## src/rtl/alu_control.sv

```systemverilog
// alu_control
//
// ALU control decoder for the RV32 datapath. Combines the operation class
// from the main control unit with funct3/funct7 of the instruction word and
// produces a registered 2-bit ALU function select. Latency is one cycle.
//
// Ports:
//   clk          rising-edge clock
//   rst          synchronous, active-high reset
//   instruccion  instruction word (funct3 = [14:12], funct7 = [31:25]);
//                bits above 31 are ignored
//   ALU_OP       operation class: 00 load/store, 01 branch, 10 R-type,
//                11 I-type arithmetic
//   valid_in     inputs are valid this cycle
//   alu_inst     registered function select: 00 ADD, 01 SUB, 10 AND, 11 OR
//   valid_out    alu_inst belongs to a valid_in sampled on the previous edge
//   illegal      registered unsupported funct3/funct7 flag
//
// Configuration:
//   ALU_CONTROL_ILLEGAL_DET_EN  when defined, illegal reports unsupported
//                               decodes; when undefined, illegal is tied to 0
//                               and its register/detection logic is absent.
//                               Unsupported combinations decode to ADD either way.

module alu_control #(
  parameter int width_instruc = 32
) (
  input  logic                     clk,
  input  logic                     rst,
  input  logic [width_instruc-1:0] instruccion,
  input  logic [1:0]               ALU_OP,
  input  logic                     valid_in,
  output logic [1:0]               alu_inst,
  output logic                     valid_out,
  output logic                     illegal
);

  localparam logic [1:0] SEL_ADD = 2'b00;
  localparam logic [1:0] SEL_SUB = 2'b01;
  localparam logic [1:0] SEL_AND = 2'b10;
  localparam logic [1:0] SEL_OR  = 2'b11;

  localparam logic [1:0] OP_MEM    = 2'b00;
  localparam logic [1:0] OP_BRANCH = 2'b01;
  localparam logic [1:0] OP_RTYPE  = 2'b10;
  localparam logic [1:0] OP_ITYPE  = 2'b11;

  localparam logic [6:0] F7_BASE = 7'b0000000;
  localparam logic [6:0] F7_ALT  = 7'b0100000;

  localparam logic [2:0] F3_ADD = 3'b000;
  localparam logic [2:0] F3_OR  = 3'b110;
  localparam logic [2:0] F3_AND = 3'b111;

  logic [2:0] funct3_p0;
  logic [6:0] funct7_p0;
  logic [1:0] sel_p0;
  logic [1:0] alu_inst_p1;
  logic       vld_p1;

  // Only funct3/funct7 matter; the remaining bits are folded here so the
  // full input port is consumed.
  logic unused_bits;
  assign unused_bits = ^instruccion;

  assign funct3_p0 = instruccion[14:12];
  assign funct7_p0 = instruccion[31:25];

  // The funct fields are only examined for R-type and I-type classes, so an
  // unknown instruction word cannot leak through for load/store or branch.
  function automatic logic [1:0] decode_sel(input logic [1:0] op,
                                            input logic [6:0] f7,
                                            input logic [2:0] f3);
    logic [1:0] sel;
    sel = SEL_ADD;
    case (op)
      OP_MEM:    sel = SEL_ADD;
      OP_BRANCH: sel = SEL_SUB;
      OP_RTYPE: begin
        case ({f7, f3})
          {F7_BASE, F3_ADD}: sel = SEL_ADD;
          {F7_ALT,  F3_ADD}: sel = SEL_SUB;
          {F7_BASE, F3_AND}: sel = SEL_AND;
          {F7_BASE, F3_OR }: sel = SEL_OR;
          default:           sel = SEL_ADD;
        endcase
      end
      OP_ITYPE: begin
        // No immediate SUB exists, so funct7 is not consulted here.
        case (f3)
          F3_AND:  sel = SEL_AND;
          F3_OR:   sel = SEL_OR;
          default: sel = SEL_ADD;
        endcase
      end
      default: sel = SEL_ADD;
    endcase
    return sel;
  endfunction

  assign sel_p0 = decode_sel(ALU_OP, funct7_p0, funct3_p0);

  // ---- stage p0 -> p1: output register ----
  always_ff @(posedge clk) begin
    if (rst) begin
      alu_inst_p1 <= SEL_ADD;
      vld_p1      <= 1'b0;
    end else begin
      vld_p1 <= valid_in;
      if (valid_in) begin
        alu_inst_p1 <= sel_p0;
      end
    end
  end

  assign alu_inst  = alu_inst_p1;
  assign valid_out = vld_p1;

`ifdef ALU_CONTROL_ILLEGAL_DET_EN
  logic ill_p0;
  logic ill_p1;

  function automatic logic decode_illegal(input logic [1:0] op,
                                          input logic [6:0] f7,
                                          input logic [2:0] f3);
    logic ill;
    ill = 1'b0;
    case (op)
      OP_RTYPE: begin
        case ({f7, f3})
          {F7_BASE, F3_ADD},
          {F7_ALT,  F3_ADD},
          {F7_BASE, F3_AND},
          {F7_BASE, F3_OR }: ill = 1'b0;
          default:           ill = 1'b1;
        endcase
      end
      OP_ITYPE: begin
        case (f3)
          F3_ADD, F3_AND, F3_OR: ill = 1'b0;
          default:               ill = 1'b1;
        endcase
      end
      default: ill = 1'b0;
    endcase
    return ill;
  endfunction

  assign ill_p0 = decode_illegal(ALU_OP, funct7_p0, funct3_p0);

  // ---- stage p0 -> p1: illegal flag register ----
  always_ff @(posedge clk) begin
    if (rst) begin
      ill_p1 <= 1'b0;
    end else if (valid_in) begin
      ill_p1 <= ill_p0;
    end
  end

  assign illegal = ill_p1;
`else
  assign illegal = 1'b0;
`endif

endmodule

```

## config.mk

```make
export PLATFORM = ihp-sg13g2
export DESIGN_NAME = alu_control
export DESIGN_NICKNAME = d
export VERILOG_FILES = /design/src/rtl/alu_control.sv
export SDC_FILE = /design/constraint.sdc
export NUM_CORES = 1
export LEC_CHECK = 0
export CAP_MARGIN = 20
export CELL_PAD_IN_SITES_DETAIL_PLACEMENT = 2
export CELL_PAD_IN_SITES_GLOBAL_PLACEMENT = 2
export CORE_AREA = 20 20 83 86
export DETAILED_ROUTE_END_ITERATION = 6
export DIE_AREA = 0 0 103 106
export DONT_BUFFER_PORTS = 1
export GPL_TIMING_DRIVEN = 0
export PLACE_DENSITY_LB_ADDON = 0.1
export SYNTH_ARGS = -nofsm -noshare
export SYNTH_HDL_FRONTEND = slang
export SYNTH_SLANG_ARGS = --single-unit
```

## constraint.sdc

```tcl
create_clock -name clk -period 0.98 [get_ports clk]
set_clock_uncertainty 0.1 [all_clocks]
set_input_delay 0.049 -clock clk [delete_from_list [all_inputs] [get_ports clk]]
set_output_delay 0.049 -clock clk [all_outputs]
set_load 0.05 [all_outputs]
```

==> results of run 1 <==
stage by stage:
stage	setup slack [ns]	instances	total power, uW	hold WS [ns]
floorplan	0.1971	28	199.4	0.004755
global placement	0.1449	28	203.0	0.01088
detailed placement	0.1402	28	203.1	0.01111
CTS	0.01753	37	320.1	-0.007548
global route	0.02963	37	334.2	0.01420
finish	0.1188	37	316.7	-0.01422
layer usage:
layer,wire length (um),vias to the layer above,track usage [%],share of wire (%)
Metal1,-,108,-,-
Metal5,0,-,0,0
Metal3,640,0,3.193,56
Metal4,0,0,0,0
Metal2,509,78,3.862,44
power by group:
part	switching, uW	total (uW)	internal [uW]
clock	40.0	103	62.7
combinational	15.7	34.5	18.7
sequential	8.72	179	171
cells by family after synthesis:
family                 after synthesis  share of synthesized area, %
AOI/OAI and AO/OA                    5                         13.79
buffers and inverters                3                         4.926
DFF                                  3                         39.90
muxes                                1                         4.926
other                                2                         3.941
and+or+nand+nor                     12                         32.51
sequential cells by signal (all words and copies together) (netlist names):
| signal | count |
|---|---|
| valid_out | 1 |
| alu_inst | 2 |
worst max path at each step:
stage	slack [ns]	cells after the start	startpoint	endpoint
2_1_floorplan	0.20	2	alu_inst[0]	alu_inst[0]
3_3_place_gp	0.14	2	alu_inst[0]	alu_inst[0]
3_5_place_dp	0.14	2	alu_inst[0]	alu_inst[0]
4_1_cts	0.02	5	instruccion[25]	alu_inst[1]
5_1_grt	0.03	5	valid_in	alu_inst[0]
6_report	0.12	5	valid_in	alu_inst[0]
cell type report:
| class | count | area share [%] |
|---|---|---|
| clock inverters | 1 | 1.099 |
| tie cells | 4 | 5.861 |
| clock buffers | 3 | 5.495 |
| flip-flops and latches | 3 | 29.67 |
| repair buffers | 5 | 16.12 |
| plain buffers | 1 | 1.465 |
| multi-input cells | 18 | 38.10 |
| inverters | 2 | 2.198 |
critical path, cell delays in order:
cell           delay (ns)
dlygate4sd3_1        0.34
inv_1                0.08
a21oi_1              0.09
o21ai_1              0.06
a221oi_1             0.14
timing repair:
item / 4_1_cts / 5_1_grt
hold endpoints to repair: 3 / 0
setup endpoints to repair: 0 / 2
resized for setup: 0 / 1
hold buffers: 5 / 0
placed cells by master (no fill, tap or decap), drive strengths merged:
cell type / count
a21oi: 2
a221oi: 1
dfrbpq: 3
nand3b: 1
nor4: 1
nand2: 3
tielo: 1
mux2: 1
buf: 4
inv: 3
nor2: 3
and2: 2
dlygate4sd2: 1
dlygate4sd3: 4
o21ai: 2
tiehi: 3
nand4: 2
==> results.cfg, run 1 <==
[synth]
synth_top_area_share_pct = 39.90
synth_top_cell_by_area = dfrbpq_1
synth-seq-cells = 3
syn_avg_cell_area_um2 = 14.17
synth_cells = 26
ys_types = 16
yosys_warnings = 1
ys_top_cells_by_count = dfrbpq_1 (3), nand2_1 (3), nor2_1 (3)
synth_area_leaders = dfrbpq_1 (40%), nand2_1 (5.9%), nand4_1 (5.9%), nor2_1 (5.9%), nor4_2 (5.9%)
ys.flop_type = dfrbpq_1
synth_area_um2 = 368.3
yosysSeqAreaShare_pct = 39.90

[critical_path]
r2r.worst_path.cells = 2
r2r_start = alu_inst[0]
ff2ff_setup_slack_ns = 0.16
cp.required_ns = 0.87
reg2reg_to = alu_inst[0]
crit_path_start_kind = input pin
arrival_ns = 0.76
critical_path.endpoint_type = register
worstSetupPathType = in2reg
worstPathMaxFanout = 5

[sta]
slew_viol_final = 0
min_period_ns = 0.8612
rsz0062_at_grt = false
whs_ns = -0.01422
period_share_pct = 87.88
maxSlewHeadroom_pct = 90.03
setup_viol = 0
drv_fanout = 0
fin_setup_tns_ns = 0
fmax_mhz = 1161
hold_violations = 1
worstMarginPinSlew_ns = 0.2499

[clock_tree]
cts_sinks = 3
cts.htree.levels = 1
insertion_delay_ns = 0.14
cts_tree = done
cts_setup_buffers = 0
clk_path_buf_depth = 2
clock-root-buffer = buf_2
cts_made_buffers = 3
cts.clk_slew.worst_paths_ns = 0.03

[layout]
layout-drive-gt1-share_pct = 13.51
seq_area_um2 = 147.0
antenna-diode-count = 0
multi_input_area_um2 = 188.7
area_growth_pct = 34.48
nets = 75
fin_area_um2 = 495.3
fillCellCount = 304
utilization_pct = 13.13

[route]
drt_iter0_drc = 3
avgRoutedWirePerCell_um = 31.05
viasPerCell = 5.027
wirelength_um = 1149
vias = 186
route.detailed.drc = 0
ant_nets = 0
dr.pass1.iters = 2

[floorplanning]
taps = 0
ios = 41
die_y_um = 106
rows = 16
core_mm2 = 0.003774
die_area_mm2 = 0.01092
die_x_um = 103
start_util_pct = 9.760

[worst_hold_path]
hold_path.class = in2reg
min_from = instruccion[31]
hold_depth = 3
whs_endpoint = alu_inst[0]

[outcome]
violations = negative hold slack
status = finished with violations

[placed_design]
portBuffers = 0
gp_congestion = 0.5697
place_area_um2 = 382.8

[job]
cap_violations = 0

[global_route]
antenna_found_initial = 0
grt_pass1_vias = 246
grt_pass1_wl_um = 1749
grt_use_total_pct = 1.744
grt_max_degree = 6
globalRouteOverflowTotal = 0

[power_and_ir_drop]
ir_worst_vdd_uv = 300.1
power_leakage_uw = 0.2015
p_per_area_mw_per_mm2 = 639.4
No activity file was read; power rests on OpenSTA's default activity.
==> run 2: changes to the inputs <==
- SETUP_SLACK_MARGIN: unset -> 0.4
- SLEW_MARGIN: unset -> 10
==> run 2 against run 1 <==
The flow still finishes with violations (negative hold slack). Combinational power down 34%. Wire length down 6.2%. Clock power about the same. Die area unchanged. First-iteration DRC count unchanged. Global-route usage down 0.18 points. Via count down 8.1%. Sequential power about the same.
==> results.cfg, run 2 (same netlist as run 1, synthesis figures left out) <==
[sta]
fin_setup_tns_ns = 0
whs_ns = -0.1303
period_share_pct = 72.35
drv_fanout = 0
hold_violations = 3
slew_viol_final = 0
rsz0062_at_grt = true
worstMarginPinSlew_ns = 0.1414
maxSlewHeadroom_pct = 94.36
fin_ws_ns = 0.2710
min_period_ns = 0.7090
fmax_mhz = 1410
setup_viol = 0

[route]
dr.pass1.iters = 2
ant_nets = 0
viasPerCell = 5.344
wirelength_um = 1078
drt_iter0_drc = 3
vias = 171
avgRoutedWirePerCell_um = 33.69
route.detailed.drc = 0

[critical_path]
cp.required_ns = 0.87
critical_path.endpoint_type = register
arrival_ns = 0.60
ff2ff_setup_slack_ns = 0.27
worstSetupPathType = reg2reg
worstPathMaxFanout = 3
crit_path_start_kind = register

[power_and_ir_drop]
p_per_area_mw_per_mm2 = 708.3
power_leakage_uw = 0.2065
total_power_uw = 304.6
ir_worst_vdd_uv = 237.7

[placed_design]
place_area_um2 = 386.5
portBuffers = 0
dp_slack_ns = 0.2010
hpwlAfterDp_um = 1000
gp_congestion = 0.5720

[layout]
area_growth_pct = 16.75
seq_area_um2 = 152.4
largest_reg_flops = 2
layout-drive-gt1-share_pct = 31.25
nets = 70
fillCellCount = 300
multi_input_area_um2 = 197.8
antenna-diode-count = 0
fin_area_um2 = 430.0
final_cell_mix = inv_1 (3), nor2_1 (3), dfrbpq_2 (3), tiehi (3), buf_2 (3)
utilization_pct = 11.39

[floorplanning]
core_mm2 = 0.003774
die_area_mm2 = 0.01092
ios = 41
die_x_um = 103
die_y_um = 106
start_util_pct = 9.760
rows = 16
taps = 0

[global_route]
grt_use_total_pct = 1.561
globalRouteOverflowTotal = 0
grt_pass1_wl_um = 1591
grt_max_degree = 6
antenna_found_initial = 0
grt_pass1_vias = 218

[outcome]
status = finished with violations
violations = negative hold slack

[clock_tree]
cts.htree.levels = 1
cts_tree = done
cts_made_buffers = 3
cts_setup_buffers = 0
clock-root-buffer = buf_2
cts_sinks = 3
insertion_delay_ns = 0.13
clk_path_buf_depth = 2
cts.clk_slew.worst_paths_ns = 0.03

[job]
cap_violations = 0

[worst_hold_path]
hold_path.class = in2reg
[run 2: changes by cell type in the layout (fill, tap and decap cells not counted), sizes merged]
cell         before  now
dlygate4sd3       4    0
dlygate4sd2       1    0
[run 2: cell type report]
class / count / area share (%)
plain buffers: 1 / 1.688
clock buffers: 3 / 6.329
clock inverters: 1 / 1.266
inverters: 2 / 2.532
multi-input cells: 18 / 45.99
flip-flops and latches: 3 / 35.44
tie cells: 4 / 6.751
[run 2: stage by stage]
| step | std cells | hold WS (ns) |
|---|---|---|
| finish | 32 | -0.1303 |
| CTS | 32 | -0.1297 |
| detailed placement | 28 | 0.01086 |
| floorplan | 28 | 0.004731 |
| global route | 32 | -0.1336 |
| global placement | 28 | 0.01045 |
[run 2: what timing repair did]
action | in CTS | in global routing
endpoints found under the setup margin | 3 | 2
endpoints found under the hold margin | 3 | 3
pin swaps | 2 | 0
gates resized for setup | 3 | 0
[run 2: power breakdown]
group	internal, uW	switching [uW]
logic	9.10	13.6
clock network	62.6	37.5
registers	173	9.06
total	244	60.2
[run 2: layer usage]
metal | track usage (%) | up-vias | routed length [um]
Metal5 | 0 | - | 0
Metal4 | 0 | 0 | 0
Metal3 | 2.995 | 0 | 655
Metal2 | 3.264 | 73 | 422
Metal1 | - | 98 | -
[run 2: final timing paths]
| check | start | to | cells past startpoint |
|---|---|---|---|
| hold / removal | rst | alu_inst[0] | 1 |
| setup reg to reg | alu_inst[0] | alu_inst[0] | 2 |
| hold reg to reg | alu_inst[0] | alu_inst[0] | 2 |
| setup / recovery | alu_inst[0] | alu_inst[0] | 2 |
[run 2: critical path: stages, from the launching register on]
cell,delay [ns]
dfrbpq_2,0.27
a21oi_2,0.08
a221oi_1,0.12
